Note: the PDK is modified. The flow below ran on ASAP7 with modified .lib files, in which the cells' delays, pin capacitances and power were randomly rescaled. The results are therefore not those of the original ASAP7. The other PDK files (.lef, .gds, wire RC) are unchanged.

<file path="src/rtl/nibble_fifo_if.sv">
// Handshake bundle between an upstream producer, the nibble FIFO and a
// downstream consumer. The master side is whoever drives the FIFO (the
// producer/consumer pair or a testbench); the slave side is the FIFO itself.
interface nibble_fifo_if #(
  parameter int WIDTH = 4,
  parameter int DEPTH = 4
);

  localparam int CW = $clog2(DEPTH) + 1;

  logic             in_valid;
  logic [WIDTH-1:0] in_data;
  logic             in_ready;
  logic             out_valid;
  logic [WIDTH-1:0] out_data;
  logic             out_ready;
  logic [CW-1:0]    count;
  logic             overflow;

  modport master (
    output in_valid,
    output in_data,
    output out_ready,
    input  in_ready,
    input  out_valid,
    input  out_data,
    input  count,
    input  overflow
  );

  modport slave (
    input  in_valid,
    input  in_data,
    input  out_ready,
    output in_ready,
    output out_valid,
    output out_data,
    output count,
    output overflow
  );

endinterface

</file>
<file path="src/rtl/nibble_fifo.sv">
// Small first-word-fall-through FIFO for the 4-bit latch data path.
// Storage is a circular buffer addressed by read/write pointers; an explicit
// occupancy counter drives full/empty so that all handshake outputs come from
// registered state only. A sticky overflow flag records any word offered
// while the buffer was full.
module nibble_fifo #(
  parameter int WIDTH = 4,
  parameter int DEPTH = 4
) (
  input  logic               clk,
  input  logic               reset,
  input  logic               clr,
  nibble_fifo_if.slave       bus
);

  localparam int PW = $clog2(DEPTH);
  localparam int CW = PW + 1;
  localparam logic [CW-1:0] FULL_COUNT = CW'(DEPTH);

  logic [WIDTH-1:0] mem_q [DEPTH];
  logic [PW-1:0]    rdPtr_q, rdPtr_d;
  logic [PW-1:0]    wrPtr_q, wrPtr_d;
  logic [CW-1:0]    count_q, count_d;
  logic             overflow_q, overflow_d;

  logic inReady;
  logic outValid;
  logic push;
  logic pop;

  // Full/empty come straight from the registered count; no bypass from out_ready
  always_comb begin
    inReady  = (count_q != FULL_COUNT);
    outValid = (count_q != '0);
    push     = bus.in_valid & inReady;
    pop      = outValid & bus.out_ready;
  end

  // Drive the interface; the head word is masked to zero whenever the queue is empty
  always_comb begin
    bus.in_ready  = inReady;
    bus.out_valid = outValid;
    bus.out_data  = outValid ? mem_q[rdPtr_q] : '0;
    bus.count     = count_q;
    bus.overflow  = overflow_q;
  end

  // Next-state for pointers, occupancy and the sticky overflow flag; clr wins over any transfer
  always_comb begin
    rdPtr_d    = rdPtr_q;
    wrPtr_d    = wrPtr_q;
    count_d    = count_q;
    overflow_d = overflow_q;
    if (clr) begin
      rdPtr_d    = '0;
      wrPtr_d    = '0;
      count_d    = '0;
      overflow_d = 1'b0;
    end else begin
      if (push) begin
        wrPtr_d = wrPtr_q + PW'(1);
      end
      if (pop) begin
        rdPtr_d = rdPtr_q + PW'(1);
      end
      case ({push, pop})
        2'b10:   count_d = count_q + CW'(1);
        2'b01:   count_d = count_q - CW'(1);
        default: count_d = count_q;
      endcase
      if (bus.in_valid && !inReady) begin
        overflow_d = 1'b1;
      end
    end
  end

  // Control state with asynchronous reset back to an empty, non-overflowed queue
  always_ff @(posedge clk or posedge reset) begin
    if (reset) begin
      rdPtr_q    <= '0;
      wrPtr_q    <= '0;
      count_q    <= '0;
      overflow_q <= 1'b0;
    end else begin
      rdPtr_q    <= rdPtr_d;
      wrPtr_q    <= wrPtr_d;
      count_q    <= count_d;
      overflow_q <= overflow_d;
    end
  end

  // Storage array is left unreset; stale entries are hidden by the out_valid mask
  always_ff @(posedge clk) begin
    if (push && !clr) begin
      mem_q[wrPtr_q] <= bus.in_data;
    end
  end

endmodule

</file>
<file path="src/flat_wrapper.sv">
// flat-port wrapper written by rule: the top's interface ports become plain ports
module nibble_fifo_flat 
#(
  parameter int WIDTH = 4,
  parameter int DEPTH = 4
)
  (clk, reset, clr, bus_in_valid, bus_in_data, bus_out_ready, bus_in_ready, bus_out_valid, bus_out_data, bus_count, bus_overflow);
  nibble_fifo_if #(.WIDTH(WIDTH), .DEPTH(DEPTH)) bus_i ();
  input  logic clk;
  input  logic reset;
  input  logic clr;
  input wire logic [$bits(bus_i.in_valid)-1:0] bus_in_valid;
  input wire logic [$bits(bus_i.in_data)-1:0] bus_in_data;
  input wire logic [$bits(bus_i.out_ready)-1:0] bus_out_ready;
  output wire logic [$bits(bus_i.in_ready)-1:0] bus_in_ready;
  output wire logic [$bits(bus_i.out_valid)-1:0] bus_out_valid;
  output wire logic [$bits(bus_i.out_data)-1:0] bus_out_data;
  output wire logic [$bits(bus_i.count)-1:0] bus_count;
  output wire logic [$bits(bus_i.overflow)-1:0] bus_overflow;
  assign bus_i.in_valid = bus_in_valid;
  assign bus_i.in_data = bus_in_data;
  assign bus_i.out_ready = bus_out_ready;
  assign bus_in_ready = bus_i.in_ready;
  assign bus_out_valid = bus_i.out_valid;
  assign bus_out_data = bus_i.out_data;
  assign bus_count = bus_i.count;
  assign bus_overflow = bus_i.overflow;
  nibble_fifo #(.WIDTH(WIDTH), .DEPTH(DEPTH)) u_core (.clk(clk), .reset(reset), .clr(clr), .bus(bus_i));
endmodule
</file>
<file path="config.mk">
export PLATFORM = asap7
export DESIGN_NAME = nibble_fifo_flat
export DESIGN_NICKNAME = d
export VERILOG_FILES = /design/src/rtl/nibble_fifo_if.sv /design/src/rtl/nibble_fifo.sv /design/src/flat_wrapper.sv
export SDC_FILE = /design/constraint.sdc
export NUM_CORES = 1
export LEC_CHECK = 0
export ABC_CLOCK_PERIOD_IN_PS = 970
export BUFFER_PORTS_ARGS = -buffer_cell BUFx2_ASAP7_75t_R
export CAP_MARGIN = 20
export CORE_AREA = 0.8 0.8 7.9 8.1
export CORNER = WC
export DETAILED_ROUTE_END_ITERATION = 7
export DIE_AREA = 0 0 8.7 8.9
export PLACE_DENSITY = 0.57
export SLEW_MARGIN = 20
export SYNTH_ARGS = -nofsm -noshare
export SYNTH_HDL_FRONTEND = slang
export SYNTH_SLANG_ARGS = --single-unit
export WC_NLDM_LIB_FILES = /design/modified/asap7sc7p5t_AO_RVT_SS_nldm_211120.lib /design/modified/asap7sc7p5t_INVBUF_RVT_SS_nldm_220122.lib /design/modified/asap7sc7p5t_OA_RVT_SS_nldm_211120.lib /design/modified/asap7sc7p5t_SIMPLE_RVT_SS_nldm_211120.lib /design/modified/asap7sc7p5t_SEQ_RVT_SS_nldm_220123.lib
</file>
<file path="constraint.sdc">
# times in ps, capacitances in fF
create_clock -name clk -period 970 [get_ports clk]
set_clock_uncertainty 10 [all_clocks]
set_input_delay 194 -clock clk [delete_from_list [all_inputs] [get_ports clk]]
set_output_delay 194 -clock clk [all_outputs]
set_load 0.5 [all_outputs]
</file>
<file path="asap7_excerpts/config.mk">
# From asap7/config.mk (excerpt)
# A value set with ?= is a default, which the design's own settings replace.
export DONT_USE_CELLS          = *x1p*_ASAP7* *xp*_ASAP7*
export DONT_USE_CELLS          += SDF* ICG*
export PLACE_DENSITY ?= 0.60
export MIN_ROUTING_LAYER       ?= M2
export MIN_CLK_ROUTING_LAYER   ?= M4
export MAX_ROUTING_LAYER       ?= M7
</file>
<file path="asap7_excerpts/tech.lef">
# From asap7/lef/asap7_tech_1x_201209.lef (excerpt)
LAYER M1
  TYPE ROUTING ;
  DIRECTION VERTICAL ;
  PITCH 0.036 ;
  WIDTH 0.018 ;
END M1
LAYER M2
  TYPE ROUTING ;
  DIRECTION HORIZONTAL ;
  WIDTH 0.018 ;
  PITCH 0.045 0.036 ;
END M2
LAYER M3
  TYPE ROUTING ;
  DIRECTION VERTICAL ;
  PITCH 0.036 ;
  WIDTH 0.018 ;
END M3
LAYER M4
  TYPE ROUTING ;
  DIRECTION HORIZONTAL ;
  PITCH 0.048 ;
  WIDTH 0.024 ;
END M4
LAYER M5
  TYPE ROUTING ;
  DIRECTION VERTICAL ;
  PITCH 0.048 ;
  WIDTH 0.024 ;
END M5
LAYER M6
  TYPE ROUTING ;
  DIRECTION HORIZONTAL ;
  PITCH 0.064 ;
  WIDTH 0.032 ;
END M6
LAYER M7
  TYPE ROUTING ;
  DIRECTION VERTICAL ;
  PITCH 0.064 ;
  WIDTH 0.032 ;
  TYPE ROUTING ;
  DIRECTION VERTICAL ;
END M7
# From asap7/lef/asap7sc7p5t_28_R_1x_220121a.lef (excerpt)
SITE asap7sc7p5t
  CLASS CORE ;
  SIZE 0.054 BY 0.270 ;
END asap7sc7p5t
</file>
<file path="asap7_excerpts/setRC.tcl">
# From asap7/setRC.tcl (excerpt)
# kohm/um and fF/um, for estimates until the routed wires are extracted.
set_layer_rc -layer M2 -resistance 4.62311E-02 -capacitance 1.84542E-01
set_layer_rc -layer M3 -resistance 3.63251E-02 -capacitance 1.53955E-01
set_layer_rc -layer M4 -resistance 2.03083E-02 -capacitance 1.89434E-01
set_layer_rc -layer M5 -resistance 1.93005E-02 -capacitance 1.71593E-01
set_layer_rc -layer M6 -resistance 1.18619E-02 -capacitance 1.76146E-01
set_layer_rc -layer M7 -resistance 1.25311E-02 -capacitance 1.47030E-01
set_wire_rc -signal -resistance 3.23151E-02 -capacitance 1.73323E-01
set_wire_rc -clock -resistance 5.13971E-02 -capacitance 1.44549E-01
</file>
<file path="asap7_excerpts/modified/cells.lib">
/* modified .lib: these are not the original PDK's values */
/* An excerpt, not the whole library; the values are the modified ones that the flow read. Cells:
   for some kinds of gate, the type with the most instances after synthesis of the first run. It
   also covers part of the worst setup path after layout of the first run. Some of that path's arcs
   have their delay table, with only the index points near the path's slews and loads. Where several
   tables fit an arc's edges, the slowest sets its delay; tables that set no delay on this path are
   left out. The other tables are samples, cut to their first index points. All files have the units
   and conditions of the first. Everything else is left out. */
/* /design/modified/asap7sc7p5t_AO_RVT_SS_nldm_211120.lib (modified) */
library (asap7sc7p5t_AO_RVT_SS_nldm_211120) {
  delay_model : table_lookup;
  capacitive_load_unit (1,ff);
  leakage_power_unit : "1pW";
  time_unit : "1ps";
  voltage_unit : "1V";
  input_threshold_pct_fall : 50;
  input_threshold_pct_rise : 50;
  nom_voltage : 0.63;
  output_threshold_pct_fall : 50;
  output_threshold_pct_rise : 50;
  slew_lower_threshold_pct_fall : 10;
  slew_lower_threshold_pct_rise : 10;
  slew_upper_threshold_pct_fall : 90;
  slew_upper_threshold_pct_rise : 90;
  lu_table_template (delay_template_7x7_x1) {
    variable_1 : input_net_transition;
    variable_2 : total_output_net_capacitance;
  }
  cell (AO21x1_ASAP7_75t_R) {
    area : 0.08748;
    leakage_power () {
      value : 2265.71;
    }
    pin (Y) {
      direction : output;
      function : "(A1 * A2) + (B)";
      timing () {
        related_pin : "A1";
        timing_sense : positive_unate;
        timing_type : combinational;
        cell_rise (delay_template_7x7_x1) {
          index_1 ("5, 10");
          index_2 ("0.72, 1.44");
          values ( \
            "29.4365, 35.7004", \
            "30.9428, 37.2104" \
          );
        }
      }
    }
    pin (A1) {
      direction : input;
      capacitance : 0.473346;
    }
    pin (A2) {
      direction : input;
      capacitance : 0.485992;
    }
    pin (B) {
      direction : input;
      capacitance : 0.48681;
    }
  }
}
/* /design/modified/asap7sc7p5t_INVBUF_RVT_SS_nldm_220122.lib (modified) */
library (asap7sc7p5t_INVBUF_RVT_SS_nldm_211120) {
  lu_table_template (delay_template_7x7_x1) {
    variable_1 : input_net_transition;
    variable_2 : total_output_net_capacitance;
  }
  power_lut_template (power_template_7x7_x1) {
    variable_1 : input_transition_time;
    variable_2 : total_output_net_capacitance;
  }
  cell (BUFx2_ASAP7_75t_R) {
    area : 0.0729;
    pin (Y) {
      direction : output;
      function : "A";
      timing () {
        related_pin : "A";
        timing_sense : positive_unate;
        timing_type : combinational;
        cell_fall (delay_template_7x7_x1) {
          index_1 ("10, 20, 40");
          index_2 ("1.44, 2.88");
          values ( \
            "53.9896, 62.5129", \
            "60.6435, 69.1969", \
            "73.5801, 82.1477" \
          );
        }
      }
    }
    pin (A) {
      direction : input;
      capacitance : 0.67871;
    }
  }
  cell (BUFx6f_ASAP7_75t_R) {
    area : 0.1458;
    leakage_power () {
      value : 8429.99;
    }
    pin (Y) {
      direction : output;
      function : "A";
    }
    pin (A) {
      direction : input;
      capacitance : 1.49978;
    }
  }
  cell (INVx1_ASAP7_75t_R) {
    area : 0.04374;
    leakage_power () {
      value : 1690.11;
    }
    pin (Y) {
      direction : output;
      function : "!A";
      timing () {
        related_pin : "A";
        timing_sense : negative_unate;
        timing_type : combinational;
        cell_rise (delay_template_7x7_x1) {
          index_1 ("5, 10");
          index_2 ("0.72, 1.44, 2.88");
          values ( \
            "17.5868, 25.8832, 42.2653", \
            "20.7187, 29.0724, 45.4732" \
          );
        }
      }
      internal_power () {
        related_pin : "A";
        rise_power (power_template_7x7_x1) {
          index_1 ("5, 10");
          index_2 ("0.72, 1.44, 2.88");
          values ( \
            "0.143818, 0.146038, 0.147616", \
            "0.139706, 0.142871, 0.144731" \
          );
        }
      }
    }
    pin (A) {
      direction : input;
      capacitance : 0.694519;
    }
  }
}
/* /design/modified/asap7sc7p5t_OA_RVT_SS_nldm_211120.lib (modified) */
library (asap7sc7p5t_OA_RVT_SS_nldm_211120) {
  lu_table_template (delay_template_7x7_x1) {
    variable_1 : input_net_transition;
    variable_2 : total_output_net_capacitance;
  }
  power_lut_template (power_template_7x7_x1) {
    variable_1 : input_transition_time;
    variable_2 : total_output_net_capacitance;
  }
  cell (OA211x2_ASAP7_75t_R) {
    area : 0.11664;
    leakage_power () {
      value : 3658.89;
    }
    pin (Y) {
      direction : output;
      function : "(A1 * B * C) + (A2 * B * C)";
      timing () {
        related_pin : "B";
        timing_sense : positive_unate;
        timing_type : combinational;
        when : "(A1 * A2 * C)";
        cell_fall (delay_template_7x7_x1) {
          index_1 ("20, 40, 80");
          index_2 ("1.44, 2.88, 5.76");
          values ( \
            "104.204, 115.468, 133.146", \
            "116.919, 128.174, 145.938", \
            "144.433, 155.391, 173.062" \
          );
        }
      }
      internal_power () {
        related_pin : "C";
        when : "(!A1 * A2 * B)";
        rise_power (power_template_7x7_x1) {
          index_1 ("5, 10");
          index_2 ("1.44, 2.88, 5.76");
          values ( \
            "0.152856, 0.156862, 0.162557", \
            "0.152138, 0.156155, 0.161903" \
          );
        }
      }
    }
    pin (A1) {
      direction : input;
      capacitance : 0.443468;
    }
    pin (A2) {
      direction : input;
      capacitance : 0.471775;
    }
    pin (B) {
      direction : input;
      capacitance : 0.357643;
    }
    pin (C) {
      direction : input;
      capacitance : 0.367653;
    }
  }
}
/* /design/modified/asap7sc7p5t_SIMPLE_RVT_SS_nldm_211120.lib (modified) */
library (asap7sc7p5t_SIMPLE_RVT_SS_nldm_211120) {
  lu_table_template (delay_template_7x7_x1) {
    variable_1 : input_net_transition;
    variable_2 : total_output_net_capacitance;
  }
  cell (AND4x1_ASAP7_75t_R) {
    area : 0.10206;
    leakage_power () {
      value : 3472.33;
    }
    pin (Y) {
      direction : output;
      function : "(A * B * C * D)";
      timing () {
        related_pin : "A";
        timing_sense : positive_unate;
        timing_type : combinational;
        cell_rise (delay_template_7x7_x1) {
          index_1 ("5, 10, 20");
          index_2 ("0.72, 1.44, 2.88");
          values ( \
            "79.5409, 92.7653, 115.207", \
            "81.649, 94.8264, 117.1", \
            "86.4132, 99.6022, 121.907" \
          );
        }
      }
    }
    pin (A) {
      direction : input;
      capacitance : 0.519877;
    }
    pin (B) {
      direction : input;
      capacitance : 0.480285;
    }
    pin (C) {
      direction : input;
      capacitance : 0.47687;
    }
    pin (D) {
      direction : input;
      capacitance : 0.494892;
    }
  }
  cell (NAND2x1_ASAP7_75t_R) {
    area : 0.08748;
    leakage_power () {
      value : 2376.37;
    }
    pin (Y) {
      direction : output;
      function : "(!A) + (!B)";
      timing () {
        related_pin : "B";
        timing_sense : negative_unate;
        timing_type : combinational;
        cell_fall (delay_template_7x7_x1) {
          index_1 ("80, 160");
          index_2 ("0.72, 1.44");
          values ( \
            "25.9414, 33.8892", \
            "32.6288, 43.7366" \
          );
        }
      }
    }
    pin (A) {
      direction : input;
      capacitance : 1.05438;
    }
    pin (B) {
      direction : input;
      capacitance : 1.05387;
    }
  }
  cell (NOR3x1_ASAP7_75t_R) {
    area : 0.16038;
    leakage_power () {
      value : 2377.48;
    }
    pin (Y) {
      direction : output;
      function : "(!A * !B * !C)";
      timing () {
        related_pin : "A";
        timing_sense : negative_unate;
        timing_type : combinational;
        cell_rise (delay_template_7x7_x1) {
          index_1 ("5, 10");
          index_2 ("0.72, 1.44, 2.88");
          values ( \
            "18.3431, 24.6993, 37.0591", \
            "19.7498, 26.1749, 38.6017" \
          );
        }
      }
    }
    pin (A) {
      direction : input;
      capacitance : 1.12535;
    }
    pin (B) {
      direction : input;
      capacitance : 1.09086;
    }
    pin (C) {
      direction : input;
      capacitance : 1.0498;
    }
  }
  cell (OR3x1_ASAP7_75t_R) {
    area : 0.08748;
    leakage_power () {
      value : 2679.88;
    }
    pin (Y) {
      direction : output;
      function : "(A) + (B) + (C)";
      timing () {
        related_pin : "A";
        timing_sense : positive_unate;
        timing_type : combinational;
        cell_rise (delay_template_7x7_x1) {
          index_1 ("5, 10, 20");
          index_2 ("0.72, 1.44, 2.88");
          values ( \
            "27.7212, 34.7439, 48.201", \
            "30.2342, 37.2915, 50.812", \
            "35.246, 42.2659, 55.6327" \
          );
        }
      }
    }
    pin (A) {
      direction : input;
      capacitance : 0.680982;
    }
    pin (B) {
      direction : input;
      capacitance : 0.63352;
    }
    pin (C) {
      direction : input;
      capacitance : 0.634166;
    }
  }
  cell (TIEHIx1_ASAP7_75t_R) {
    area : 0.04374;
    leakage_power () {
      value : 1.69278;
    }
    pin (H) {
      direction : output;
      function : "1";
    }
  }
  cell (XNOR2x2_ASAP7_75t_R) {
    area : 0.16038;
    leakage_power () {
      value : 6002.33;
    }
    pin (Y) {
      direction : output;
      function : "(A * B) + (!A * !B)";
      timing () {
        related_pin : "A";
        timing_sense : positive_unate;
        timing_type : combinational;
        when : "B";
        cell_rise (delay_template_7x7_x1) {
          index_1 ("5, 10");
          index_2 ("1.44, 2.88, 5.76");
          values ( \
            "54.1395, 64.131, 81.3945", \
            "56.3863, 66.3813, 83.6465" \
          );
        }
      }
    }
    pin (A) {
      direction : input;
      capacitance : 1.04654;
    }
    pin (B) {
      direction : input;
      capacitance : 0.996198;
    }
  }
}
/* /design/modified/asap7sc7p5t_SEQ_RVT_SS_nldm_220123.lib (modified) */
library (asap7sc7p5t_SEQ_RVT_SS_nldm_220123) {
  lu_table_template (delay_template_7x7) {
    variable_1 : input_net_transition;
    variable_2 : total_output_net_capacitance;
  }
  power_lut_template (passive_power_template_7x1) {
    variable_1 : input_transition_time;
  }
  cell (DFFASRHQNx1_ASAP7_75t_R) {
    area : 0.37908;
    pin (QN) {
      direction : output;
      function : "IQN";
      timing () {
        related_pin : "CLK";
        timing_sense : non_unate;
        timing_type : rising_edge;
        cell_rise (delay_template_7x7) {
          index_1 ("40, 80, 160");
          index_2 ("0.72, 1.44");
          values ( \
            "115.167, 125.821", \
            "129.445, 140.099", \
            "149.648, 160.306" \
          );
        }
      }
    }
    pin (CLK) {
      direction : input;
      capacitance : 0.585876;
    }
    pin (D) {
      direction : input;
      capacitance : 0.712545;
    }
    pin (RESETN) {
      direction : input;
      capacitance : 0.950434;
    }
    pin (SETN) {
      direction : input;
      capacitance : 1.38565;
    }
    ff (IQN,IQNN) {
      clear : "!SETN";
      clocked_on : "CLK";
      next_state : "!D";
      preset : "!RESETN";
    }
  }
  cell (DFFHQNx1_ASAP7_75t_R) {
    area : 0.2916;
    leakage_power () {
      value : 6453.89;
    }
    pin (QN) {
      direction : output;
      function : "IQN";
    }
    pin (CLK) {
      direction : input;
      capacitance : 0.602961;
      internal_power () {
        when : "(!D * !QN)";
        fall_power (passive_power_template_7x1) {
          index_1 ("5, 10");
          values ( \
            "0.473867, 0.471659" \
          );
        }
      }
    }
    pin (D) {
      direction : input;
      capacitance : 0.70838;
    }
    ff (IQN,IQNN) {
      clocked_on : "CLK";
      next_state : "!D";
    }
  }
}
</file>
Results with the modified .lib:
# Yosys cells after proc, flatten, opt, wreduce, memory -nomap -nowiden
# Memory sizes are Yosys's and may differ from the RTL's.
# Cells that the tools add are included.
[totals]
ff_bits = 8
latch_bits = 0
ram_bits = 16
mem_bits_ro = 0
input_bits = 9
out_inout_bits = 10
memories = 1
[classes]
n_addsub = 4
mul = 0
n_div = 0
n_lt_le_gt_ge = 0
n_eq_ne = 3
shift = 0
n_mux = 11
n_bitwise = 2
n_reduce_logical = 9
[mem_list]
columns = ["name", "depth", "word_bits", "rd", "rd_ports_with_merged_regs", "write_ports", "line_no", "text"]
rows = [
  ["u_core.mem_q", 4, 4, 1, 0, 1, "nibble_fifo.sv:20", "logic [WIDTH-1:0] mem_q [DEPTH];"],
]
[op_table]
columns = ["op", "count"]
rows = [
  ["2-bit 2-to-1 mux", 4],
  ["3-bit case mux with 2 select lines", 1],
  ["2-bit nonzero test", 3],
  ["3-bit nonzero test", 2],
  ["2-bit by 1-bit adder with 2-bit output, second input constant", 2],
  ["1-bit 2-to-1 mux", 4],
  ["4-bit 2-to-1 mux", 1],
  ["3-bit by 1-bit adder with 3-bit output, second input constant", 1],
  ["3-bit 2-to-1 mux", 1],
  ["3-bit inequality test, second input constant", 1],
  ["3-bit by 1-bit subtractor with 3-bit output, second input constant", 1],
  ["1-bit AND", 2],
  ["2-bit by 1-bit == test with 1-bit output, second input constant", 1],
  ["2-bit == test, second input constant", 1],
  ["1-bit logical AND", 2],
  ["1-bit logical NOT", 2],
]

# Depth between registers and ports, before layout
# Gate-level depths: netlist of the first run.
[logic_depth]
ltp_word = 5
mapped_depth = 5
mapped_depth_nobuf = 4

# Worst setup path before layout of the first run
# OpenSTA, ideal clock, no wires.
[synth_timing]
path_kind = "reg-to-output"
startpoint = "register u_core.rdPtr_q[0]"
endpoint = "output port bus_out_data[0]"
arrival_time_ps = 500.9
required_ps = 766.0
path_slack_ps = 265.1
path_stages_with_launch = 6
n_path_buf = 2
cell_sequence = "DFFASRHQNx1 BUFx3 BUFx2 NAND2x1 OA211x2 OA21x2"
[synth_between]
elab_chain_len = 2
[synth_rtl]
columns = ["item", "line_no", "text"]
rows = [
  ["from (decl)", "nibble_fifo.sv:21", "logic [PW-1:0] rdPtr_q, rdPtr_d;"],
  ["from (signal assigned)", "nibble_fifo.sv:85", "rdPtr_q <= rdPtr_d;"],
  ["memory 4 x 4 bit", "--", ""],
  ["4-bit 2-to-1 mux", "nibble_fifo.sv:43", "bus.out_data = outValid ? mem_q[rdPtr_q] : '0;"],
  ["to (decl)", "flat_wrapper.sv:17", "output wire logic [$bits(bus_i.out_data)-1:0] bus_out_data;"],
]
# No other way between the ends.

# Worst setup path in the final report of the first run
[layout_timing]
startpoint = "register u_core.rdPtr_q[0]"
endpoint = "output port bus_out_data[3]"
# Same word-level chain as after synthesis.

# Cells and area after synthesis of the first run, for the excerpt's cell types
[synth_cells_by_type]
columns = ["cell", "count", "total_area_um2"]
rows = [
  ["INVx1", 27, 1.181],
  ["DFFHQNx1", 16, 4.666],
  ["NAND2x1", 11, 0.962],
  ["OA211x2", 10, 1.166],
  ["AO21x1", 9, 0.787],
  ["DFFASRHQNx1", 8, 3.033],
  ["AND4x1", 7, 0.714],
  ["OR3x1", 5, 0.437],
  ["XNOR2x2", 4, 0.642],
  ["BUFx6f", 2, 0.292],
  ["BUFx2", 2, 0.146],
  ["NOR3x1", 1, 0.160],
  ["TIEHIx1", 1, 0.044],
  ["types not in the excerpt (16)", 43, 4.826],
  ["total", 146, 19.056],
]

# Slew, load and delay along the final worst setup path of the first run
# Loads are pin plus wire capacitance. Wire resistance can move a delay away from a plain table lookup.
[layout_launch]
path_kind = "reg-to-output"
launch_clk_at_ps = 163.4
[layout_arcs]
columns = ["cell", "arc", "edge_in_out", "input_wire_delay_ps", "input_transition_ps", "load_cap_fF", "cell_delay_ps"]
rows = [
  ["DFFASRHQNx1", "CLK->QN", "rise->rise", 0.0, 150.6, 0.86, 149.3],
  ["BUFx3", "A->Y", "rise->rise", 0.1, 41.3, 13.68, 113.2],
  ["NAND2x1", "B->Y", "rise->fall", 1.3, 135.4, 0.60, 28.8],
  ["OA211x2", "B->Y", "fall->fall", 0.1, 37.3, 0.62, 108.8],
  ["OA21x2", "A2->Y", "fall->fall", 0.0, 38.9, 0.82, 79.3],
  ["BUFx2", "A->Y", "fall->fall", 0.1, 26.6, 0.64, 60.1],
]
[layout_path_end]
arrival_time_ps = 704.6
required_ps = 766.0
path_slack_ps = 61.4

Results with the modified .lib:
==> results of run 1 <==
==> report_power, final <==
part | leakage (uW) | internal [uW] | switching (uW)
sequential | 0.129 | 30.3 | 3.92
combinational | 0.338 | 16.1 | 8.41
clock | 0.00913 | 10.3 | 8.77
==> worst paths after layout <==
kind / from / end / slack (ps) / cells after the start
min in group asynchronous: reset / u_core.rdPtr_q[1] / 58 / 3
hold reg to reg: u_core.mem_q[3][2] / u_core.mem_q[3][2] / 97 / 1
hold / removal: clr / u_core.bus.count[1] / 55 / 2
setup reg to reg: u_core.wrPtr_q[0] / u_core.mem_q[1][0] / 252 / 4
setup / recovery: u_core.rdPtr_q[0] / bus_out_data[3] / 61 / 5
max in group asynchronous: reset / u_core.wrPtr_q[0] / 652 / 5
==> layer usage <==
metal | part of all wire | track usage
M2 | 0.41 | 0.129
M3 | 0.48 | 0.119
M4 | 0.070 | 0.0180
M5 | 0.031 | 0.0214
M6 | 0 | 0
M7 | 0 | 0
==> cell usage in the layout, fill, tap and decap left out <==
cell,count
BUFx3,1
DFFASRHQNx1,8
TIEHIx1,8
AOI21x1,5
NAND2x1,11
OA211x2,10
XNOR2x2,4
AND2x4,1
AND3x1,5
NAND3x1,1
AND3x2,1
AO21x1,9
BUFx2,25
DFFHQNx1,16
NOR3x1,1
BUFx8,1
INVx4,1
AND2x2,4
AND4x2,5
NOR2x1,1
OR3x1,5
OA21x2,5
AND4x1,7
NAND3x2,1
NAND2x2,1
OR5x2,3
AOI22x1,1
AO21x2,7
INVx1,27
==> worst max-delay path: stages (launching register included) <==
cell         delay, ps
DFFASRHQNx1        149
BUFx3              113
NAND2x1             29
OA211x2            109
OA21x2              79
BUFx2               60
==> sequential cells by signal, summed over array words and instances, names as in the netlist <==
name                 count
u_core.mem_q            16
u_core.bus.overflow      1
u_core.bus.count         3
u_core.rdPtr_q           2
u_core.wrPtr_q           2
==> per-stage QoR <==
step                 util  total power [uW]  instances  hold slack, ps  cell area (um2)
floorplan               -              54.9        153            93.8             19.4
global placement    0.423              59.0        221            99.0             21.8
detailed placement  0.427              59.5        224            99.0             22.0
CTS                 0.435              78.4        228            1.44             22.4
global route        0.436              80.5        229            48.9             22.5
finish              0.436              78.2        229            55.0             22.5
==> cell families (layout without fill, tap and decap cells) <==
logic type	after synthesis	in the layout
other cells	1	8
compound gates	37	37
xor+xnor	4	4
simple gates	47	47
flops	24	24
buf+inv	33	55
==> what timing repair did <==
item	4_1_cts	5_1_grt
gates resized for setup	0	1
setup endpoints to repair	0	4
hold buffers	0	1
endpoints found under the hold margin	0	1
==> layout make-up <==
cell class | instances | area [um2] | area share
Tie cell | 8 | 0.350 | 0.0156
Multi-Input combinational cell | 88 | 9.52 | 0.423
Tap cell | 54 | 1.57 | 0.0700
Sequential cell | 24 | 7.70 | 0.342
Clock buffer | 4 | 0.394 | 0.0175
Timing Repair Buffer | 23 | 1.69 | 0.0752
Inverter | 28 | 1.27 | 0.0564
==> run_results.csv, run 1 <==
group,metric,value,unit
run_status,status,"finished, final reports clean",
sta,tns,0,ps
placed_design,place.gp.congestion,0.557,
sta,finalSetupViolations,0,
final_layout,areaGrowthSynthToFinish,18.1,%
routing,via_per_inst,5.88,
sta,rsz0062_at_grt,"no",
synthesis,synth_comb_area_leader,"simple AND/OR/NAND/NOR gates",
clock_network,postCtsSetupBuffers,0,
synthesis,synth_compound_area_frac,0.205,
sta,finalCritPeriodShare,0.937,
routing,dr.pass1.iters,2,
sta,setup_ws,61.4,ps
sta,fmax,1.10,GHz
sta,worst_pin_slew,215,ps
floorplanning,io_pins,19,
routing,dr_wl_m3,173,um
synthesis,synth_fa_ha_area_frac,0,
final_layout,num-nets-final,185,
routing,wire_per_inst,1.56,um
sta,hold_violations,0,
synthesis,synthFlopType,"DFFHQNx1",
critical_path,critPathRequiredTime,766,ps
global_routing,grt_max_degree,18,
power_and_ir_drop,irDropWorstVdd,0.000834,V
routing,drt-total-wl,357,um
synthesis,synth.avg_cell_area,0.131,um2
clock_network,clkTransAtPathRegs,151,ps
synthesis,synthXorXnorAreaFrac,0.0337,
floorplanning,core-area,51.6,um2
critical_path,crit_type,"flip-flop to output port",
floorplanning,die-area,77.4,um2
routing,ant_nets,0,
clock_network,htree_levels,1,
power_and_ir_drop,powerDensity,3480,nW/um2
hold_path,hp-class,"input port to flip-flop",
clock_network,cts_sinks,24,
global_routing,grt_pass1_wl,576,um
clock_network,insertion_delay,164,ps
clock_network,cts_root_buf,"BUFx2",
routing,dr_total_vias,1346,
placed_design,portBuffers,18,
clock_network,cts-buffers-inserted,3,
floorplanning,die_w,8.70,um
routing,wl_m4,25,um
synthesis,ys_seq_area_frac,0.404,
synthesis,synth.distinct_cells,29,
global_routing,grt_overflow,0,
routing,drc,0,
floorplanning,die_h,8.90,um
final_layout,layout-drive-gt1-share,0.400,
final_layout,fillers,275,
flow_run,max-cap-violations,0,
synthesis,syn_inst,146,
floorplanning,row_count,27,
final_layout,n_antenna_cell,0,
routing,drtIter0Drc,31,
critical_path,path_max_fanout,17,
synthesis,yosys-top-cells-count,"27 x INVx1, 16 x DFFHQNx1, 11 x NAND2x1",
synthesis,yosys.area_share.simple,0.261,
synthesis,syn_area,19.1,um2
critical_path,critPathArrivalTime,705,ps
critical_path,end_kind,"output port",
clock_network,cts_tree,"done",
placed_design,place_ws,238,ps
critical_path,start_kind,"flip-flop",
floorplanning,start_util,0.370,
sta,slew_violations,0,
synthesis,synthArstFlopShare,0.333,
synthesis,yosysTopAreaCellShare,0.245,
global_routing,grtUsageTotal,0.0591,
placed_design,dp_hpwl,283,um
synthesis,yosys-top-cells-area,"DFFHQNx1 24%, DFFASRHQNx1 16%, INVx1 6.2%",
sta,period_needed,909,ps
synthesis,ys_seq_elements,24,
routing,drt-m2-wl,146,um
synthesis,yosysMostFrequentCell,"INVx1",
power_and_ir_drop,p_leak,0.477,uW
synthesis,synth_top_cell_by_area,"DFFHQNx1",
clock_network,clk_path_buf_depth,2,
global_routing,grt_pass1_vias,1282,
synthesis,yosysWarnings,1,
sta,max_slew_margin,0.329,
No activity file was read; power rests on OpenSTA's default activity.
==> run 2: changes to the inputs <==
CORE_AREA = 0.8 0.8 6.6 9.6   (was 0.8 0.8 7.9 8.1)
DIE_AREA = 0 0 7.4 10.4   (was 0 0 8.7 8.9)
Results with the modified .lib:
==> run 2 against run 1 <==
Maximum frequency fell by 2.8%; critical path type unchanged; non-clock buffer count is 2 lower; combinational power is essentially flat; register-to-register slack improved by 3 ps; power fell by 8.2%; die area is 0.61% lower; sequential share of layout area rose by 0.067 points; worst setup slack got worse by 26 ps; flip-flop and latch count stayed put; routed wire length up 2.8%.
==> run_results.csv, run 2 (synthesis gave the netlist of run 1 again) <==
group,metric,value,unit
floorplanning,die_h,10.4,um
power_and_ir_drop,combPwrFrac,0.343,
routing,dr_wl_m3,207,um
clock_network,cts_tree,"done",
critical_path,path_buf_inv,2,
critical_path,path_max_fanout,17,
final_layout,largest_reg_flops,16,
global_routing,grt_overflow,0,
critical_path,end_kind,"output port",
sta,slew_violations,0,
floorplanning,start_util,0.382,
floorplanning,row_count,32,
routing,wire_per_inst,1.56,um
placed_design,place_ws,237,ps
placed_design,dp_hpwl,296,um
power_and_ir_drop,p_int,51.0,uW
power_and_ir_drop,p_sw,20.4,uW
critical_path,start_kind,"flip-flop",
clock_network,htree_levels,1,
flow_run,max-cap-violations,0,
clock_network,insertion_delay,157,ps
final_layout,fillers,305,
routing,drc,0,
sta,period_needed,934,ps
sta,setup_ws,35.6,ps
critical_path,crit_path_frequent_cell,"BUFx2",
run_status,status,"finished, final reports clean",
floorplanning,core-area,49.9,um2
routing,dr_total_vias,1284,
final_layout,n_antenna_cell,0,
power_and_ir_drop,clockPowerShare,0.181,
critical_path,path_delay_family,"compound AO/OA/AOI/OAI gates",
power_and_ir_drop,seqPwrFrac,0.476,
clock_network,cts_root_buf,"BUFx2",
placed_design,portBuffers,18,
routing,ant_nets,0,
critical_path,crit_type,"flip-flop to output port",
sta,max_slew_margin,0.348,
final_layout,mostFrequentLayoutCells,"27 x INVx1, 24 x BUFx2, 16 x DFFHQNx1",
critical_path,critPathArrivalTime,730,ps
final_layout,multi_input_area,9.52,um2
power_and_ir_drop,irDropWorstVdd,0.00140,V
power_and_ir_drop,swShare,0.284,
clock_network,cts-buffers-inserted,3,
final_layout,num-nets-final,183,
floorplanning,die-area,77.0,um2
routing,dr.pass1.iters,2,
sta,finalSetupViolations,0,
routing,drt-m2-wl,136,um
final_layout,final_area,22.5,um2
sta,fmax,1.07,GHz
routing,drtIter0Drc,40,
routing,wl_m4,16,um
final_layout,top_register,"u_core.mem_q",
power_and_ir_drop,p_leak,0.468,uW
sta,hold_violations,0,
final_layout,layout.cells.non_filler,236,
power_and_ir_drop,powerDensity,3200,nW/um2
final_layout,areaGrowthSynthToFinish,17.8,%
final_layout,layout-drive-gt1-share,0.390,
global_routing,grt_max_degree,18,
sta,tns,0,ps
placed_design,placed_cells,233,
clock_network,cts_sinks,24,
global_routing,grt_pass1_vias,1260,
clock_network,post_cts_resized,0,
critical_path,crit_chain,"BUFx2 -> OA211x2 -> OA21x2 -> BUFx2",
final_layout,mostFrequentLayoutCell,"INVx1",
routing,via_per_inst,5.44,
clock_network,clkTransAtPathRegs,135,ps
critical_path,slowest_stage,"DFFASRHQNx1",
final_layout,seq_area,7.70,um2
floorplanning,die_w,7.40,um
routing,drt-total-wl,367,um
clock_network,clk_path_buf_depth,2,
placed_design,place.gp.congestion,0.505,
sta,worst_pin_slew,208,ps
floorplanning,io_pins,19,
sta,finalCritPeriodShare,0.963,
global_routing,grtUsageTotal,0.0626,
critical_path,critPathRequiredTime,766,ps
routing,highest_layer,"M5",
placed_design,placed_cell_area,22.2,um2
critical_path,cp_slowest_stage_delay,150,ps
clock_network,postCtsSetupBuffers,0,
clock_network,cts_hold_buffers,0,
hold_path,hp-class,"input port to async pin",
sta,rsz0062_at_grt,"no",
global_routing,grt_pass1_wl,587,um
-- run 2: power groups by stage --
| stage | Clock (uW) | Sequential, uW | Combinational (uW) |
|---|---|---|---|
| after global placement | 0 | 34.9 | 24.4 |
| after floorplan | 0 | 34.0 | 21.0 |
| after CTS | 13.2 | 34.3 | 24.8 |
| final | 13.0 | 34.2 | 24.6 |
| after detailed placement | 0 | 34.8 | 24.7 |
| after global routing | 14.0 | 34.7 | 25.9 |
-- run 2: final timing paths --
check / cells past startpoint / start / slack [ps] / to
max: 4 / u_core.rdPtr_q[0] / 36 / bus_out_data[1]
min: 2 / reset / 29 / u_core.bus.count[0]
max reg2reg: 4 / u_core.wrPtr_q[0] / 255 / u_core.wrPtr_q[1]
min reg2reg: 1 / u_core.mem_q[3][2] / 98 / u_core.mem_q[3][2]
max in group asynchronous: 3 / reset / 757 / u_core.rdPtr_q[1]
min in group clk: 2 / clr / 70 / u_core.bus.count[1]
-- run 2: final cells by class --
class,instances,share of cell area
tie,8,0.0156
inverter,28,0.0565
multi-input combinational,88,0.424
clock buffer,3,0.00974
sequential,24,0.343
timing repair buffer,21,0.0682
tap,64,0.0831
-- run 2: metal layers --
metal  global-route usage  up-vias
M3                  0.146       32
M2                  0.123      701
M4                 0.0143        9
M6                      0        0
M1                      -      542
M5                 0.0168        0
M7                      0        -
-- run 2: metrics by stage --
step	util	hold slack, ps	power [uW]
2_1_floorplan	-	93.8	54.9
3_3_place_gp	0.442	100	59.3
6_report	0.450	28.7	71.8
3_5_place_dp	0.445	102	59.5
4_1_cts	0.450	27.0	72.3
5_1_grt	0.450	20.5	74.5
==> run 3: changes to the inputs <==
ABC_AREA = 1   (was unset)
CORE_AREA = 0.8 0.8 6.7 9.8   (was 0.8 0.8 6.6 9.6)
DIE_AREA = 0 0 7.5 10.6   (was 0 0 7.4 10.4)
Results with the modified .lib:
==> run 3 against run 2 <==
Via count fell by 0.55%; critical path depth did not move; synthesized cell count fell by 2.1%; cell count rose by 0.42%; maximum frequency rose by 1.6%; combinational power rose by 49%; die area rose by 3.3%; flip-flop and latch count did not move; final area rose by 5.1%; routed wire length fell by 1.4%; critical path type unchanged; critical endpoint is now bus_out_data[0]; largest cell class unchanged; largest power group unchanged.
==> run_results.csv, run 3 <==
group,metric,value,unit
sta,tns,0,ps
floorplanning,row_count,33,
synthesis,yosys-top-cells-count,"27 x AO21x1, 19 x AOI21x1, 16 x DFFHQNx1",
critical_path,path_max_fanout,6,
placed_design,placed_cell_area,23.1,um2
hold_path,hp-class,"input port to async pin",
power_and_ir_drop,swShare,0.307,
final_layout,n_antenna_cell,0,
critical_path,reg2regPathDepth,6,
synthesis,synth.avg_cell_area,0.139,um2
global_routing,grtUsageTotal,0.0600,
critical_path,r2r_slack,271,ps
clock_network,cts_root_buf,"BUFx2",
final_layout,mostFrequentLayoutCell,"AO21x1",
sta,rsz0062_at_grt,"no",
final_layout,fillers,300,
routing,drtIter0Drc,21,
synthesis,synth_top_cell_by_area,"DFFHQNx1",
clock_network,insertion_delay,160,ps
synthesis,synth_fa_ha_area_frac,0,
final_layout,top_register,"u_core.mem_q",
sta,slew_violations,0,
critical_path,slowest_stage,"DFFASRHQNx1",
final_layout,areaGrowthSynthToFinish,18.5,%
synthesis,ys_seq_elements,24,
synthesis,syn_area,19.9,um2
global_routing,grt_overflow,0,
synthesis,yosys-top-cells-area,"DFFHQNx1 23%, DFFASRHQNx1 15%, AO21x1 12%",
placed_design,dp_hpwl,297,um
critical_path,end_kind,"output port",
floorplanning,start_util,0.379,
routing,via_per_inst,5.39,
floorplanning,die_w,7.50,um
power_and_ir_drop,p_int,63.4,uW
critical_path,reg2reg_to,"u_core.mem_q[2][1]",
clock_network,clkTransAtPathRegs,144,ps
synthesis,synthFlopType,"DFFHQNx1",
critical_path,crit_type,"flip-flop to output port",
placed_design,portBuffers,18,
power_and_ir_drop,powerDensity,3900,nW/um2
power_and_ir_drop,irDropWorstVdd,0.00148,V
synthesis,synth_compound_area_frac,0.265,
power_and_ir_drop,p_sw,28.3,uW
critical_path,path_buf_inv,2,
clock_network,clk_path_buf_depth,2,
synthesis,synthArstFlopShare,0.333,
synthesis,synth_comb_area_leader,"simple AND/OR/NAND/NOR gates",
clock_network,cts_sinks,24,
routing,drc,0,
sta,finalCritPeriodShare,0.948,
routing,drt-total-wl,362,um
synthesis,yosysMostFrequentCell,"AO21x1",
sta,period_needed,920,ps
global_routing,grt_max_degree,14,
placed_design,place.gp.congestion,0.489,
routing,dr_total_vias,1277,
routing,ant_nets,0,
sta,worst_pin_slew,223,ps
final_layout,largest_reg_flops,16,
final_layout,layout.cells.non_filler,237,
critical_path,path_delay_family,"flip-flops",
critical_path,crit_chain,"NAND3x1 -> INVx1 -> AOI21x1 -> BUFx2",
critical_path,critPathRequiredTime,766,ps
final_layout,layout-drive-gt1-share,0.234,
floorplanning,core-area,52.4,um2
synthesis,yosysTopAreaCellShare,0.234,
sta,fmax,1.09,GHz
critical_path,critPathArrivalTime,716,ps
floorplanning,die-area,79.5,um2
sta,finalSetupViolations,0,
synthesis,ys_seq_area_frac,0.387,
power_and_ir_drop,combPwrFrac,0.398,
global_routing,grt_pass1_wl,593,um
synthesis,synthXorXnorAreaFrac,0,
global_routing,grt_pass1_vias,1301,
power_and_ir_drop,p_leak,0.402,uW
clock_network,cts-buffers-inserted,3,
sta,max_slew_margin,0.304,
critical_path,start_kind,"flip-flop",
clock_network,cts_hold_buffers,0,
critical_path,rr_startpoint,"u_core.bus.count[0]",
placed_design,placed_cells,231,
floorplanning,io_pins,19,
synthesis,yosysWarnings,1,
final_layout,final_area,23.6,um2
synthesis,synth.distinct_cells,27,
final_layout,num-nets-final,181,
clock_network,htree_levels,1,
synthesis,yosys.area_share.simple,0.284,
routing,dr.pass1.iters,2,
flow_run,max-cap-violations,0,
critical_path,cp_slowest_stage_delay,240,ps
floorplanning,die_h,10.6,um
power_and_ir_drop,seqPwrFrac,0.424,
synthesis,syn_inst,143,
routing,wire_per_inst,1.53,um
run_status,status,"finished, final reports clean",
clock_network,cts_tree,"done",
final_layout,mostFrequentLayoutCells,"27 x AO21x1, 22 x BUFx2, 19 x AOI21x1",
sta,hold_violations,0,
power_and_ir_drop,clockPowerShare,0.178,
[run 3: changes by cell type in the layout (fill, tap and decap cells not counted), moves of 5 or more]
cell	delta
INVx1	-16
AND4x2	-5
AO21x2	-7
NOR2x1	+12
NOR3x1	+8
OA211x2	-10
AND4x1	-7
AOI21x1	+14
AO21x1	+18
[run 3: power groups by stage]
stage / clock (uW) / sequential (uW) / combinational (uW)
6_report: 16.4 / 39.0 / 36.6
5_1_grt: 17.3 / 39.7 / 38.3
4_1_cts: 16.5 / 39.1 / 36.6
3_5_place_dp: 0 / 39.6 / 36.5
3_3_place_gp: 0 / 39.4 / 36.2
2_1_floorplan: 0 / 37.8 / 30.3
[run 3: worst max-delay path by stage]
stage | from | to | slack, ps | depth (start not counted)
final | u_core.bus.count[2] | bus_out_data[0] | 50 | 4
after global routing | u_core.bus.count[2] | bus_out_data[3] | 14 | 4
after CTS | u_core.rdPtr_q[0] | bus_out_data[3] | 37 | 4
after detailed placement | u_core.rdPtr_q[0] | bus_out_data[3] | 247 | 4
after global placement | u_core.rdPtr_q[0] | bus_out_data[3] | 247 | 4
after floorplan | u_core.bus.count[0] | u_core.mem_q[2][0] | 361 | 6
[run 3: layout make-up]
class / instances / area, um2 / share of cell area
inverters: 16 / 0.875 / 0.0371
multi-input cells: 99 / 10.9 / 0.464
clock buffers: 4 / 0.335 / 0.0142
flip-flops and latches: 24 / 7.70 / 0.326
tie cells: 8 / 0.350 / 0.0148
well taps: 66 / 1.92 / 0.0816
repair buffers: 20 / 1.47 / 0.0624
[run 3: kinds of logic (layout without fill, tap and decap cells)]
group           count (synthesis)  after routing
simple gates                   48             48
flops                          24             24
other cells                     1              8
buf+inv                        19             40
compound gates                 51             51
[run 3: per-stage QoR]
step | power [uW] | setup slack (ps) | hold slack [ps] | utilization
after detailed placement | 76.1 | 247 | 94.2 | 0.440
final | 92.1 | 50.4 | 19.1 | 0.450
after global routing | 95.3 | 13.5 | 5.05 | 0.450
after CTS | 92.1 | 36.7 | 66.8 | 0.446
after global placement | 75.6 | 247 | 93.5 | 0.440
after floorplan | 68.2 | 361 | 89.1 | -
[run 3: worst reg2reg max path, stage delays in order, from the launching register on]
cell and delay (ps):
DFFASRHQNx1 218, NAND2x2 67, INVx5 48, AOI21x1 118, NAND2x2 59, OR3x2 115, AOI21x1 33
[run 3: metal layers]
| metal | vias up | wire length (um) | GRT usage | share of wire |
|---|---|---|---|---|
| M1 | 526 | - | - | - |
| M2 | 704 | 134 | 0.116 | 0.37 |
| M3 | 36 | 203 | 0.138 | 0.56 |
| M4 | 11 | 13 | 0.0161 | 0.036 |
| M5 | 0 | 11 | 0.0195 | 0.030 |
| M6 | 0 | 0 | 0 | 0 |
| M7 | - | 0 | 0 | 0 |
[run 3: what timing repair did]
| action | 4_1_cts | 5_1_grt |
|---|---|---|
| setup endpoints to repair | 0 | 2 |
| setup buffers | 0 | 0 |
| gates resized for setup | 0 | 1 |
